### src/rtl/button_led_ctrl.sv
// N-channel button front end: sync, debounce, rise pulses, follow/toggle LED drive.
// Define BTN_ACTIVE_LOW_EN for buttons that pull the pin low when pressed.
module button_led_ctrl #(
  parameter int unsigned N_CH              = 4,
  parameter int unsigned DEBOUNCE_CYCLES   = 1000000,
  parameter int unsigned BLINK_HALF_CYCLES = 25000000,
  parameter logic [N_CH-1:0] CHORD_MASK    = N_CH'(4'b1001)
) (
  input  logic            clk,
  input  logic            reset,
  input  logic [N_CH-1:0] btn,
  input  logic            mode,
  output logic [N_CH-1:0] led,
  output logic [N_CH-1:0] btn_state,
  output logic [N_CH-1:0] btn_rise
);

  localparam int DW = (DEBOUNCE_CYCLES > 1) ? $clog2(DEBOUNCE_CYCLES) : 1;
  localparam int BW = (BLINK_HALF_CYCLES > 1) ? $clog2(BLINK_HALF_CYCLES) : 1;
  localparam logic [DW-1:0] DB_LAST = DW'(DEBOUNCE_CYCLES - 1);
  localparam logic [BW-1:0] BL_LAST = BW'(BLINK_HALF_CYCLES - 1);

  typedef enum logic [1:0] {
    IDLE,
    SINGLE,
    CHORD
  } state_e;

  logic [N_CH-1:0] btn_in;
  logic [N_CH-1:0] sync1_q, sync2_q;
  logic [N_CH-1:0] stable_q, stable_d, stable_dly_q;
  logic [DW-1:0]   cnt_q [N_CH];
  logic [DW-1:0]   cnt_d [N_CH];
  logic [N_CH-1:0] latch_q, latch_d;
  logic [N_CH-1:0] led_q, led_d;
  logic [BW-1:0]   bcnt_q, bcnt_d;
  logic            phase_q, phase_d;
  logic            mode_q;
  state_e          state_q, state_d;

  logic mode_chg, toggle_en, follow_en;
  logic is_chord, one_hot, single_nc;

`ifdef BTN_ACTIVE_LOW_EN
  assign btn_in = ~btn;
`else
  assign btn_in = btn;
`endif

  assign btn_state = stable_q;
  assign btn_rise  = stable_q & ~stable_dly_q;
  assign led       = led_q;

  assign mode_chg  = mode ^ mode_q;
  assign toggle_en = mode & ~mode_chg;
  assign follow_en = ~mode & ~mode_chg;

  assign is_chord  = (stable_q == CHORD_MASK);
  assign one_hot   = (stable_q != '0) &&
                     ((stable_q & (stable_q - 1'b1)) == '0);
  assign single_nc = one_hot & ~is_chord;

  always_comb begin
    stable_d = stable_q;
    for (int i = 0; i < int'(N_CH); i++) begin
      cnt_d[i] = '0;
      if (sync2_q[i] != stable_q[i]) begin
        if (cnt_q[i] == DB_LAST) stable_d[i] = ~stable_q[i];
        else cnt_d[i] = cnt_q[i] + DW'(1);
      end
    end
  end

  always_comb begin
    state_d = IDLE;
    latch_d = latch_q;
    led_d   = '0;
    if (bcnt_q == BL_LAST) begin
      bcnt_d  = '0;
      phase_d = ~phase_q;
    end else begin
      bcnt_d  = bcnt_q + BW'(1);
      phase_d = phase_q;
    end
    unique case (1'b1)
      mode_chg: begin
        latch_d = '0;
      end
      toggle_en: begin
        if ((|btn_rise) && is_chord) latch_d = '0;
        else latch_d = latch_q ^ btn_rise;
        led_d = latch_d;
      end
      follow_en: begin
        unique case (1'b1)
          is_chord:  state_d = CHORD;
          single_nc: state_d = SINGLE;
          default:   state_d = IDLE;
        endcase
        // restart the blink so a fresh chord always opens with LEDs on
        if (state_d == CHORD && state_q != CHORD) begin
          bcnt_d  = '0;
          phase_d = 1'b0;
        end
        case (state_d)
          CHORD:   led_d = phase_d ? '0 : CHORD_MASK;
          SINGLE:  led_d = stable_q;
          default: led_d = '0;
        endcase
      end
      default: ;
    endcase
  end

  always_ff @(posedge clk or negedge reset) begin
    if (!reset) begin
      sync1_q      <= '0;
      sync2_q      <= '0;
      stable_q     <= '0;
      stable_dly_q <= '0;
      for (int i = 0; i < int'(N_CH); i++) cnt_q[i] <= '0;
      latch_q      <= '0;
      led_q        <= '0;
      bcnt_q       <= '0;
      phase_q      <= 1'b0;
      mode_q       <= 1'b0;
      state_q      <= IDLE;
    end else begin
      sync1_q      <= btn_in;
      sync2_q      <= sync1_q;
      stable_q     <= stable_d;
      stable_dly_q <= stable_q;
      for (int i = 0; i < int'(N_CH); i++) cnt_q[i] <= cnt_d[i];
      latch_q      <= latch_d;
      led_q        <= led_d;
      bcnt_q       <= bcnt_d;
      phase_q      <= phase_d;
      mode_q       <= mode;
      state_q      <= state_d;
    end
  end

endmodule
### config.mk
export PLATFORM = ihp-sg13g2
export DESIGN_NAME = button_led_ctrl
export DESIGN_NICKNAME = d
export VERILOG_FILES = /design/src/rtl/button_led_ctrl.sv
export SDC_FILE = /design/constraint.sdc
export NUM_CORES = 1
export LEC_CHECK = 0
export ABC_AREA = 1
export BUFFER_PORTS_ARGS = -buffer_cell sg13g2_buf_4
export CAP_MARGIN = 30
export CORE_UTILIZATION = 60
export DETAILED_ROUTE_END_ITERATION = 12
export PLACE_DENSITY = 0.91
export REMOVE_ABC_BUFFERS = 1
export SYNTH_ARGS = -nofsm -noshare
export SYNTH_HDL_FRONTEND = slang
export SYNTH_SLANG_ARGS = --single-unit
### constraint.sdc
create_clock -name clk -period 1.8 [get_ports clk]
set_input_delay 0.18 -clock clk [delete_from_list [all_inputs] [get_ports clk]]
set_output_delay 0.18 -clock clk [all_outputs]
set_load 0.01 [all_outputs]
After elaboration in Yosys (flattened, before gate mapping)

Cells that the tools add are included.
W data, S select, Z words.

Output and inout port bits: 12
Input bits: 7
Register bits: 133

Reductions and logical operators: 11
Bitwise gates (word level): 16
Muxes and demuxes: 23
Add/subtract/negate cells: 6
Equal/unequal tests: 13

Operators by type and width:

| operator                | count |
|---|---|
| $mux W20                | 8 |
| $add A20 B1 Y20 const B | 4 |
| $eq A20 B20 Y1 const B  | 4 |
| $mux W25                | 3 |
| $add A25 B1 Y25 const B | 1 |
| $eq A25 B25 Y1 const B  | 1 |
| $pmux W4 S2             | 3 |
| $and A4 B4 Y4           | 2 |
| $mux W4                 | 2 |
| $not A1 Y1              | 8 |
| $reduce_and A2 Y1       | 4 |
| $eq A4 B4 Y1 const B    | 1 |
| $logic_not A4 Y1        | 1 |
| $mux W1                 | 4 |
| $mux W2                 | 2 |
| $ne A1 B1 Y1            | 4 |
| $not A4 Y4              | 1 |
| $pmux W2 S2             | 1 |
| $reduce_bool A4 Y1      | 1 |
| $reduce_or A4 Y1        | 1 |
| $sub A4 B1 Y4 const B   | 1 |
| $xor A4 B4 Y4           | 1 |
| $and A1 B1 Y1           | 3 |
| $logic_and A1 B1 Y1     | 3 |
| 5 further kinds         | 5 |

Longest topological paths before layout

Gate-level depths: netlist of the first run.

Word-level depth: 14
Depth in mapped cells: 16

Worst setup path before layout of the first run

OpenSTA, ideal clock, no wires.

Path kind: register to register
Start: register cnt_q[0] in the netlist's numbering
End: register cnt_q[19] in the netlist's numbering
Clock period less this slack: 1.581 ns
Slack: 0.219 ns
Path buffers: 0
Data arrival time: 1.462 ns
Stages on the path, launching flop included: 13
Cells stage by stage: dfrbpq_1 -> nand3_1 -> nor3_2 -> nand3_1 -> nor3_2 -> nand3_1 -> nor3_2 -> nand3_1 -> nor2_2 -> inv_2 -> nor3_2 -> nor2_2 -> nor2_2

RTL lines:

| item            | line | RTL |
|---|---|---|
| start, declared | 32   | `logic [DW-1:0] cnt_q [N_CH];` |

==> results.txt, run 1 <==
In the routed design, unresolved DRC markers number 0. The tools report the area taken by multi-input logic gates as 3690 µm². Endpoint type of the worst setup path: a flip-flop.

The clock root buffer is buf_4. Across the run, the number of max-cap violations was 0. The number of synthesis warnings is 1. Setup repair after global routing could not meet its margin everywhere. The number of antenna violations at the first check in global routing was 0; the residual antenna-violating net count after detailed routing was 0. For this design the ratio of total power to cell area is 493 nW/µm². For the number of filler cells placed in the layout, the log shows 718. In this run the cell area of the synthesized design comes to 10800 µm².

In this run the critical register-to-register path is captured at cnt_q[39]$_DFF_PN0_. The run finished, with violations left. The worst register-to-register path begins at cnt_q[20]$_DFF_PN0_. The die is 169 µm wide. The clock reaches the later pin of the worst-skew pair after 0.43 ns. Subtracting the final worst setup slack from the clock period gives 1.79 ns.

No sink is reached through more buffers than the 3 on the longest clock path. At the worst endpoint, the required time is 2.10 ns. The overall via count from detail_route came out at 4831. The run gives 0.344 as the share of power burned in the clock network.

Clock-pin slew on the worst setup and hold paths: 0.04 ns. The combinational fraction of design power came out at 0.017. The commonest cells after synthesis are dfrbpq_1 (133), nor2_1 (121), inv_1 (108).

The proportion of total power due to net switching is 0.146, and the placeable core area is 17700 µm². The tools report the post-route clock skew as 0.0142 ns. After detailed routing, the Metal4 layer carries 1030 µm of wire. The first global-routing pass estimated 28400 µm of wire. After synthesis, the cell types taking the most area are dfrbpq_1 (60%), nor2_1 (8.1%), nor3_1 (7.9%). STA classifies the critical path startpoint as a flip-flop.

The highest net fanout along the worst path is 4, and the standard-cell row count is 35. The headroom to the max-slew limit came out at 0.897. The repair_antennas step left the layout with diodes totalling 0. Signal routing reaches up to Metal5. The run gives 0.009 ns as the worst setup slack for register-to-register paths. The overall die height came out at 169 µm. The tools report the number of endpoints with negative hold slack in the final report as 0. Most frequently used flop master after synthesis: dfrbpq_1. Summed over all instances, the cell type with the most area after synthesis is dfrbpq_1. Summing all flip-flop and latch instances after layout gives 6540 µm². The number of global-route vias before repair was 4727; the via count normalized by instance count was 5.96.

Entering global routing, the biggest net connects 17 pins. The arrival time of data at the critical path endpoint came out at 2.09 ns. The floorplan die area is 28700 µm², and the logic depth of the worst register-to-register path is 13. Clock net sink count: 133. The slew of the pin with the lowest slew margin is 0.258 ns, and the count of different cell masters after synthesis is 25. The routed wire length was 17900 µm.

The final period utilization came out at 0.995. The number of DRC markers in iteration 0 is 268, and the number of max-fanout violations in the final report is 1. The number of port buffers was 18. Most frequently used cell type in the post-synthesis netlist: dfrbpq_1. The area fraction of the dominant cell type after synthesis is 0.602.

Static timing analysis puts the maximum clock frequency at 558 MHz. The run gives 0.611 as the starting density of the core. The mean cell area of the mapped netlist is 16.6 µm². The run gives 19 as the top-level port count. On the worst path, the slowest cell contributes a delay of 0.20 ns. After technology mapping, the gate count stands at 653. Counting the buffers created by CTS gives 49. The path category of the worst min-delay check is input port to async pin. The sequential share of the synthesized area is 0.602. The internal power of the cells totals 0.00535 W.

The completed layout was analyzed and its total power is 0.00626 W. Synthesis inferred 133 register bits. For the Metal3 layer wire length in the routed design, the log shows 6640 µm.

Summed over all nets, the half-perimeter wirelength after detailed placement is 12200 µm. Routability-driven placement finished with a final weighted congestion of 0.462. The sequential power share was 0.639; the number of nets in the finished design was 814. The design received a total of 0 well taps at floorplan. TritonCTS built the clock tree. The first detailed-routing pass ran for 4 iterations.

The peak supply drop was 5900 µV; the area added between synthesis and finish was 17.5%. The analysis attributes to net switching a power of 0.000914 W. The final reports fail on fanout limit. The max-slew violation count was 0; the leakage power was 402 nW.

The final standard cell utilization of the core was 0.718; the fraction of layout cells with a size suffix above 1 was 0.173. Path type of the worst setup path: flip-flop to flip-flop. The critical-path cell with the highest stage delay is dfrbpq_2.

Setup violations remaining at the end of the flow were counted as 0. The global routing usage summed across all routing layers was 0.0841; the total congestion overflow was 0. Dividing the detail-routed wire length by the instance count gives 22.1 µm.

The signal on the critical path passes through nand3_1 > nor3_2 > nand3_1 > nor3_2 > nand3_1 > nor3_2 > nand3_1 > buf_4 > nor2_2 > inv_2 > nor3_2 > nor2_2 > nor2_2. Number of H-tree levels: 5. For this block, wires on Metal2 add up to 10200 µm.
-- how the worst max path moves through the flow --
stage / endpoint / start / depth (start not counted) / slack (ns)
detailed placement: cnt_q[59]$_DFF_PN0_ / cnt_q[40]$_DFF_PN0_ / 12 / -0.03
CTS: cnt_q[39]$_DFF_PN0_ / cnt_q[21]$_DFF_PN0_ / 12 / 0.007
floorplan: cnt_q[19]$_DFF_PN0_ / cnt_q[0]$_DFF_PN0_ / 12 / 0.22
global placement: cnt_q[59]$_DFF_PN0_ / cnt_q[40]$_DFF_PN0_ / 12 / 0.10
global route: cnt_q[39]$_DFF_PN0_ / cnt_q[21]$_DFF_PN0_ / 13 / -0.14
finish: cnt_q[39]$_DFF_PN0_ / cnt_q[20]$_DFF_PN0_ / 13 / 0.009
-- power groups by stage --
stage	combinational, W	clock, W	sequential [W]
after global placement	0.0000915	0	0.00404
after floorplan	0.0000287	0	0.00404
final	0.000108	0.00215	0.00400
after detailed placement	0.0000974	0	0.00404
after CTS	0.000106	0.00218	0.00400
after global routing	0.000120	0.00232	0.00400
-- registers in the layout (all words and copies together), names as in the netlist, 4 cells and up --
| signal | count |
|---|---|
| bcnt_q | 25 |
| btn_state | 4 |
| cnt_q | 80 |
| latch_q | 4 |
| led | 4 |
| stable_dly_q | 4 |
| sync1_q | 4 |
| sync2_q | 4 |
-- timing repair --
action	in CTS	in global routing
hold buffers	5	0
resized for setup	0	25
setup buffers	4	43
setup endpoints to repair	4	27
pin swaps	5	35
hold endpoints to repair	5	0
-- worst max-delay path: cells and delay by family (launching register included) --
family	cells	cell delay, ns
buf+inv	2	0.15
simple gates	11	1.32
flops	1	0.20
-- cell families (layout without fill, tap and decap cells) --
logic type,Yosys count,after routing,share of synthesized area
and+or+nand+nor,373,373,0.305
DFF,133,133,0.602
buffers and inverters,117,274,0.0604
AOI/OAI and AO/OA,18,18,0.0154
xor gates and xnor gates,9,9,0.0121
muxes,3,3,0.00503
-- final cells by class --
cell class | instances | area share
multi-input combinational | 403 | 0.290
sequential | 133 | 0.514
inverter | 111 | 0.0481
clock buffer | 49 | 0.0674
timing repair buffer | 109 | 0.0776
clock inverter | 5 | 0.00214
-- cells in the final DEF, fill, tap and decap left out, drive strengths merged, types with 4 or more instances in the layout --
master	count
nor2	132
o21ai	9
nor3	117
dfrbpq	133
nand3	26
a21oi	8
nand2	64
nor4	8
dlygate4sd3	5
inv	116
xor2	5
xnor2	4
nand2b	5
nand4	8
buf	153
nor2b	8
-- per-layer routing --
| metal | up-vias | global-route usage |
|---|---|---|
| Metal5 | - | 0 |
| Metal4 | 4 | 0.00923 |
| Metal3 | 150 | 0.115 |
| Metal2 | 2170 | 0.226 |
| Metal1 | 2507 | - |
-- through the flow --
| stage | setup TNS [ns] | instances | instance area, µm² | hold slack, ns | setup WS (ns) |
|---|---|---|---|---|---|
| after floorplan | 0 | 647 | 10800 | 0.184 | 0.219 |
| after global placement | 0 | 704 | 11300 | 0.185 | 0.104 |
| after detailed placement | -0.0396 | 704 | 11300 | 0.184 | -0.0285 |
| after CTS | 0 | 767 | 12300 | 0.0793 | 0.00656 |
| after global routing | -0.942 | 810 | 12700 | 0.0928 | -0.135 |
| final | 0 | 810 | 12700 | 0.0946 | 0.00933 |
Power figures use the tool's default switching activity.
==> inputs of run 2 (changes only) <==
--- a/config.mk
+++ b/config.mk
@@ -9,8 +9,9 @@
 export BUFFER_PORTS_ARGS = -buffer_cell sg13g2_buf_4
 export CAP_MARGIN = 30
-export CORE_UTILIZATION = 60
+export CORE_UTILIZATION = 35
 export DETAILED_ROUTE_END_ITERATION = 12
-export PLACE_DENSITY = 0.91
+export PLACE_DENSITY = 0.62
 export REMOVE_ABC_BUFFERS = 1
+export SKIP_LAST_GASP = 1
 export SYNTH_ARGS = -nofsm -noshare
 export SYNTH_HDL_FRONTEND = slang
==> constraint.sdc (replaced) <==
create_clock -name clk -period 1.8 [get_ports clk]
set_input_delay 0 -clock clk [delete_from_list [all_inputs] [get_ports clk]]
set_output_delay 0 -clock clk [all_outputs]
set_load 0.01 [all_outputs]
==> run 2 against run 1 <==
  * Core utilization fell by 28 points
  * Register-to-register slack improved by 0.02 ns
  * First-iteration DRC count fell by 20%
  * Routed wire length fell by 10%
  * Total power rose by 25%
  * The flow still finishes with violations (fanout limit)
  * Combinational power barely moved
  * Fmax rose by 1.3%
==> results.txt, run 2 (same netlist as run 1, synthesis figures left out) <==
The flow ran to the end, but the final reports show violations. The checks that failed: fanout limit. The root buffer cell chosen for the clock tree is buf_8.

Counting every sink on the clock net gives 133. The routed length on Metal4 was 215 µm; the number of DRC markers in iteration 0 was 215. The die covers 44500 µm². The tools report the number of filler cells placed in the layout as 1814. The final period utilization was 0.982; the worst setup slack for register-to-register paths was 0.03 ns. TritonCTS built the clock tree. The starting density of the core was 0.355. The run gives 0 ns as the summed negative setup slack over all endpoints. The sequential power share was 0.513; the clock network latency to the later pin of the worst-skew pair was 0.37 ns. The critical path crosses 12 cells after its start point. The largest registers in the layout are cnt_q (80), bcnt_q (25).

The total setup violations reported at the end of the flow came out at 0. Launch point of the worst reg-to-reg path: cnt_q[21]$_DFF_PN0_. Number of remaining DRC errors: 0.

The first-pass GRT wire length was 25600 µm. Dividing the detail-routed wire length by the instance count gives 19.5 µm. For this design the static power due to leakage is 1150 nW. The run gives 0.0489 as the global routing usage summed across all routing layers. The number of port buffers works out to 18.

The flip-flop count of the largest register after layout works out to 80. Residual antenna-violating net count after detailed routing: 0. The worst setup path is launched from a flip-flop. After global routing, the most crowded layer is Metal2. On the worst path, the slowest cell contributes a delay of 0.19 ns. The most flop-heavy register is cnt_q. In this run the critical register-to-register path is captured at cnt_q[39]$_DFF_PN0_. The standard-cell row count is 46, and the pin count of the biggest net entering global routing is 17. The repair_antennas step left the layout with diodes totalling 0.

At the worst endpoint, the required time is 2.04 ns. Data on the critical path arrives at its endpoint at 2.01 ns. The run gives 5 as the number of H-tree levels. Timing would allow up to 566 MHz. For this design the total switching power over the nets is 0.00115 W.

The post-route clock skew came out at 0.0139 ns. On the critical path, the stage with the largest delay is an instance of dfrbpq_2. The overall die height is 211 µm. The tools report the overall via count from detail_route as 4583. The iteration count of the initial detailed-routing pass came out at 4. Setup repair after global routing could not meet its margin everywhere. The critical path starts at cnt_q[21]$_DFF_PN0_.

The maximum root-to-sink buffer count came out at 3. The logic depth of the worst register-to-register path was 12. The global routing usage on Metal2 came out at 0.121. The slew of the pin with the lowest slew margin works out to 0.273 ns. The final weighted congestion in routability-driven placement came out at 0.454. In the layout the commonest cells are dfrbpq_1 (129), nor2_1 (121), inv_1 (113), buf_1 (99), nor3_1 (93). The design received a total of 0 well taps at floorplan. For this block, wires on Metal2 add up to 9140 µm. The highest net fanout along the worst path was 3; the internal power consumption was 0.00667 W. Top-level port count: 19.

The library cell used most frequently in the layout, excluding fill and tap cells, is dfrbpq_1. After detailed routing, the Metal3 layer carries 6750 µm of wire. For the max-slew violation count, the log shows 0. After detailed routing, the number of vias per cell comes to 5.56. The clock-pin slew on the worst setup and hold paths was 0.02 ns; the combinational fraction of design power was 0.014. Wires add up to 16100 µm. The global routing usage on Metal4 is 0.

In this run the worst setup path terminates at cnt_q[39]$_DFF_PN0_. The share of power burned in the clock network is 0.473. Across the VDD grid, the largest voltage drop is 9860 µV. In the final design database the tool counted 829 nets.

The total buffers and inverters traversed by the critical path is 1. Endpoint type of the worst setup path: a flip-flop. The routed design could run at a clock period as short as 1.77 ns. Grouping stages by cell kind, the critical path spends the most delay in simple AND/OR/NAND/NOR gates. Summing all placed instances gives a cell area of 11400 µm². The proportion of total power due to net switching was 0.147; the power per cell area was 583 nW/µm². The number of endpoints with negative hold slack in the final report was 0; the total congestion overflow was 0. The Metal3 capacity usage during global routing is 0.0792. The number of antenna violations at the first check in global routing was 0. The worst hold path belongs to the class input port to flip-flop.

The critical path in this run is classified as flip-flop to flip-flop. Relative to the synthesized area, the layout overhead comes to 24.0%. Headroom to the max-slew limit: 0.891. Walking the worst path, the cells encountered are nand3_1 > nor3_2 > nand3_1 > nor3_2 > nand3_1 > nor3_2 > nand3_1 > nor2_2 > inv_2 > nor3_2 > nor2_2 > nor2_2. Once detailed placement completed, the half-perimeter wirelength came to 11100 µm. The number of global-route vias before repair came out at 4490. The floorplan step defined a core boundary enclosing 30500 µm². The finished cells cover 13400 µm².

From left edge to right edge, the die measures 211 µm. The number of buffers created by CTS is 49, and the fraction of layout cells with a size suffix above 1 is 0.147. The number of maximum-capacitance constraint violations came out at 0. The number of max-fanout violations in the final report was 1.
==> run 2: cell types whose count changed in the layout (fill, tap and decap cells not counted), moves of 2 or more <==
cell      before  now
dfrbpq_2      13    4
buf_16         0   16
buf_8         16   33
nor2_1       119  121
nand2_2        7    5
buf_1         81   99
nor2_2        13   11
buf_2          3    1
nand2_1       57   59
dfrbpq_1     120  129
buf_4         53   18
==> run 2: layout make-up <==
cell class / count / area, µm² / area share
clock buffer: 49 / 1500 / 0.112
clock inverter: 5 / 27.2 / 0.00203
inverter: 111 / 610 / 0.0454
multi-input combinational: 403 / 3670 / 0.274
sequential: 133 / 6520 / 0.486
timing repair buffer: 124 / 1090 / 0.0810
==> run 2: worst reg2reg max path, stage delays in order (launching register included) <==
cell	delay, ns
dfrbpq_2	0.19
nand3_1	0.15
nor3_2	0.15
nand3_1	0.19
nor3_2	0.16
nand3_1	0.15
nor3_2	0.12
nand3_1	0.18
nor2_2	0.11
inv_2	0.05
nor3_2	0.12
nor2_2	0.06
nor2_2	0.05
==> run 2: repair_timing <==
action	4_1_cts	5_1_grt
endpoints found under the hold margin	16	0
setup endpoints to repair	0	15
hold buffers	6	0
setup buffers	0	51
gates resized for setup	0	8
==> run 2: per-layer routing <==
metal,up-vias,part of all wire
Metal1,2548,-
Metal2,1991,0.57
Metal3,44,0.42
Metal4,0,0.013
Metal5,-,0
==> run 2: worst min-delay path by stage <==
stage          startpoint                   end  slack, ns  cells past startpoint
2_1_floorplan        mode      mode_q$_DFF_PN0_       0.03                      0
3_3_place_gp       btn[3]  sync1_q[3]$_DFF_PN0_       0.09                      1
3_5_place_dp       btn[2]  sync1_q[2]$_DFF_PN0_       0.09                      1
4_1_cts            btn[3]  sync1_q[3]$_DFF_PN0_       0.08                      2
5_1_grt              mode      mode_q$_DFF_PN0_       0.07                      2
6_report           btn[3]  sync1_q[3]$_DFF_PN0_       0.10                      2
==> run 2: power by group through the flow <==
stage	clock [W]	combinational, W	sequential [W]
after CTS	0.00375	0.000107	0.00401
after detailed placement	0	0.0000978	0.00404
after global placement	0	0.0000982	0.00404
after floorplan	0	0.0000287	0.00404
final	0.00370	0.000107	0.00401
after global routing	0.00390	0.000121	0.00401
==> run 2: per-stage QoR <==
stage	hold WS [ns]	setup WS [ns]	utilization	power (W)	cells
3_3_place_gp	0.0927	0.134	0.374	0.00414	714
3_5_place_dp	0.0924	0.0470	0.374	0.00414	714
6_report	0.101	0.0323	0.441	0.00782	825
2_1_floorplan	0.0322	0.219	-	0.00407	647
5_1_grt	0.0666	-0.0844	0.441	0.00803	825
4_1_cts	0.0815	0.0259	0.428	0.00786	774
==> inputs of run 3 (changes only) <==
- CORE_MARGIN: default -> 25
- SLEW_MARGIN: default -> 15
==> run 3 against run 2 <==
  * The flow still finishes with violations (fanout limit)
  * Sequential share of layout area increased by 0.63 points
  * First-iteration DRC count decreased by 17%
  * Count of clock-buffer cells in the layout unchanged
==> results.txt, run 3 (same netlist as run 1, synthesis figures left out) <==
The detailed router finished its first iteration with 178 violations. The number of max-fanout violations in the final report came out at 1. The run finished, with violations left. The number of antenna violations at the first check in global routing is 0. In the final layout, the registers with the most flip-flops are cnt_q (80), bcnt_q (25). The logs give 0.103 for the global routing usage on Metal2 and 803 for the number of nets in the finished design. The clock arrives with 0.00726 ns of skew. The first global-routing pass estimated 25100 µm of wire. The placeable core area is 30500 µm². Floorplan die area: 51000 µm². The number of cells on the worst reg-to-reg path is 12.

Family of cells with the greatest summed delay on the critical path: simple AND/OR/NAND/NOR gates. In the routed design, unresolved DRC markers number 0. The required time of the critical path was 2.05 ns.

The number of endpoints with negative hold slack in the final report was 0; the logic depth of the worst path, buffers included was 12. Clock tree synthesis selected as its root buffer the cell buf_8. The number of antenna diodes in the final layout is 0. The total buffers and inverters traversed by the critical path is 1.

Most common library cell in the layout ignoring fill and taps: dfrbpq_1. At the pin with the least slew margin, the transition time is 0.248 ns. During tapcell insertion the tool placed 0 well taps. The HPWL after detailed placement was 10900 µm; the horizontal die dimension was 226 µm. In this run the critical register-to-register path is captured at cnt_q[39]$_DFF_PN0_. The global routing usage summed across all routing layers was 0.0418; the summed negative setup slack over all endpoints was 0 ns. The checks that failed: fanout limit. Setup repair after global routing could not meet its margin everywhere. TritonCTS built the clock tree.

The highest net fanout along the worst path was 4. Leaving out fill and tap cells, the most frequent cells in the layout are dfrbpq_1 (132), nor2_1 (121), inv_1 (113), nor3_1 (94), buf_1 (72). The tools report the peak supply drop as 5630 µV. The final route contains 4414 vias. The count of nets left with antenna violations once routing finished came out at 0.

The number of port buffers came out at 18. The path type of the worst setup path was flip-flop to flip-flop. The slowest stage of the critical path belongs to the cell dfrbpq_1.

The worst hold path begins at btn[1]. The clock tree synthesis step divided the H-tree into 5 levels. The peak per-stage delay on the critical path came out at 0.20 ns.

Along the worst hold path, the cell count comes to 2. The critical path goes through nand3_1 > nor3_2 > nand3_1 > nor3_2 > nand3_1 > nor3_2 > nand3_1 > nor2_2 > inv_2 > nor3_2 > nor2_2 > nor2_2. The headroom to the max-slew limit came out at 0.901.

The tools report the element type at the critical path start as a flip-flop. The total congestion overflow was 0. At the end of routability-driven placement, the weighted congestion stood at 0.461. The path with the worst hold slack has its endpoint at sync1_q[1]$_DFF_PN0_. The clock net in this run drives a total of 133 sinks. The worst setup slack for register-to-register paths is 0.09 ns.

The tools report the start point of the critical path as cnt_q[20]$_DFF_PN0_. 19 I/O pins were placed. Fraction of layout cells with a size suffix above 1: 0.151.

For the worst setup path, the data arrival time is 1.96 ns. The tools report the Metal3 capacity usage during global routing as 0.0676. The logs give 0.355 for the starting density of the core and 4 for the iteration count of the initial detailed-routing pass. The via count normalized by instance count was 5.52.

The pin count of the biggest net entering global routing is 17. The area added between synthesis and finish was 22.3%. The startpoint identified for the worst register-to-register timing path is cnt_q[20]$_DFF_PN0_. STA classifies the critical path endpoint as a flip-flop. In this run, CTS created clock tree buffers numbering 49. The total setup violations reported at the end of the flow is 0, and the flip-flop count of the largest register after layout is 80. The overall power of the completed layout is 0.00780 W, and the overall die height is 226 µm. The global routing usage on Metal4 came out at 0. The number of global-route vias before repair is 4389, and the number of maximum-capacitance constraint violations is 0. Based on the critical path, the design can be clocked at up to 584 MHz. In this run the most used layer during global routing was Metal2.

The final period utilization came out at 0.952. Power spread over the standard cell area amounts to 589 nW/µm². The maximum root-to-sink buffer count is 3, and the standard-cell row count is 46.

cnt_q holds more flip-flops than any other register. After layout, the minimum clock period comes to 1.71 ns. The clock-pin slew on the worst setup and hold paths was 0.02 ns. Dividing the detail-routed wire length by the instance count gives 19.6 µm.

Clock latency on the worst-skew pair, taken at its later pin, is 0.37 ns. The max-slew violation count is 0, and the routed wire length is 15600 µm. The path category of the worst min-delay check is input port to flip-flop. For the leakage power, the log shows 1150 nW.
[run 3: cell count changes in the layout (fill, tap and decap cells not counted), moves of 2 or more]
cell	before	now
nand2_1	59	57
dfrbpq_1	129	132
nand2_2	5	7
dfrbpq_2	4	1
buf_1	99	72
[run 3: metrics by stage]
stage | util | instance area [µm²] | hold slack (ns) | cells | setup WS [ns]
detailed placement | 0.373 | 11400 | 0.0925 | 707 | 0.0932
global placement | 0.373 | 11400 | 0.0920 | 707 | 0.163
CTS | 0.426 | 13000 | 0.0755 | 767 | 0.0730
finish | 0.435 | 13200 | 0.0959 | 799 | 0.0864
floorplan | - | 10800 | 0.0322 | 647 | 0.219
global route | 0.435 | 13200 | 0.0652 | 799 | -0.0213
[run 3: worst max path at each step]
stage / endpoint / slack [ns]
finish: cnt_q[39]$_DFF_PN0_ / 0.09
global route: cnt_q[79]$_DFF_PN0_ / -0.02
CTS: cnt_q[78]$_DFF_PN0_ / 0.07
detailed placement: cnt_q[78]$_DFF_PN0_ / 0.09
global placement: cnt_q[78]$_DFF_PN0_ / 0.16
floorplan: cnt_q[19]$_DFF_PN0_ / 0.22
[run 3: layout make-up]
type                       count  area [µm²]
multi-input combinational    403        3680
clock inverter                 5        27.2
sequential                   133        6520
timing repair buffer          98         905
fill                        1842       17200
inverter                     111         610
clock buffer                  49        1500
[run 3: routing by layer]
metal / wire length [µm] / up-vias / share of wire
Metal2: 8810 / 1885 / 0.56
Metal1: - / 2501 / -
Metal5: 0 / - / 0
Metal4: 166 / 0 / 0.011
Metal3: 6660 / 28 / 0.43
[run 3: where the power goes]
part           switching, W  total [W]  internal [W]
registers         0.0000108    0.00401       0.00400
logic             0.0000697   0.000103     0.0000333
clock network       0.00105    0.00369       0.00264
total               0.00113    0.00780       0.00667
[run 3: repair_timing]
item	4_1_cts	5_1_grt
hold buffers	6	0
setup endpoints to repair	0	16
resized for setup	0	8
hold endpoints to repair	22	0
setup buffers	0	32
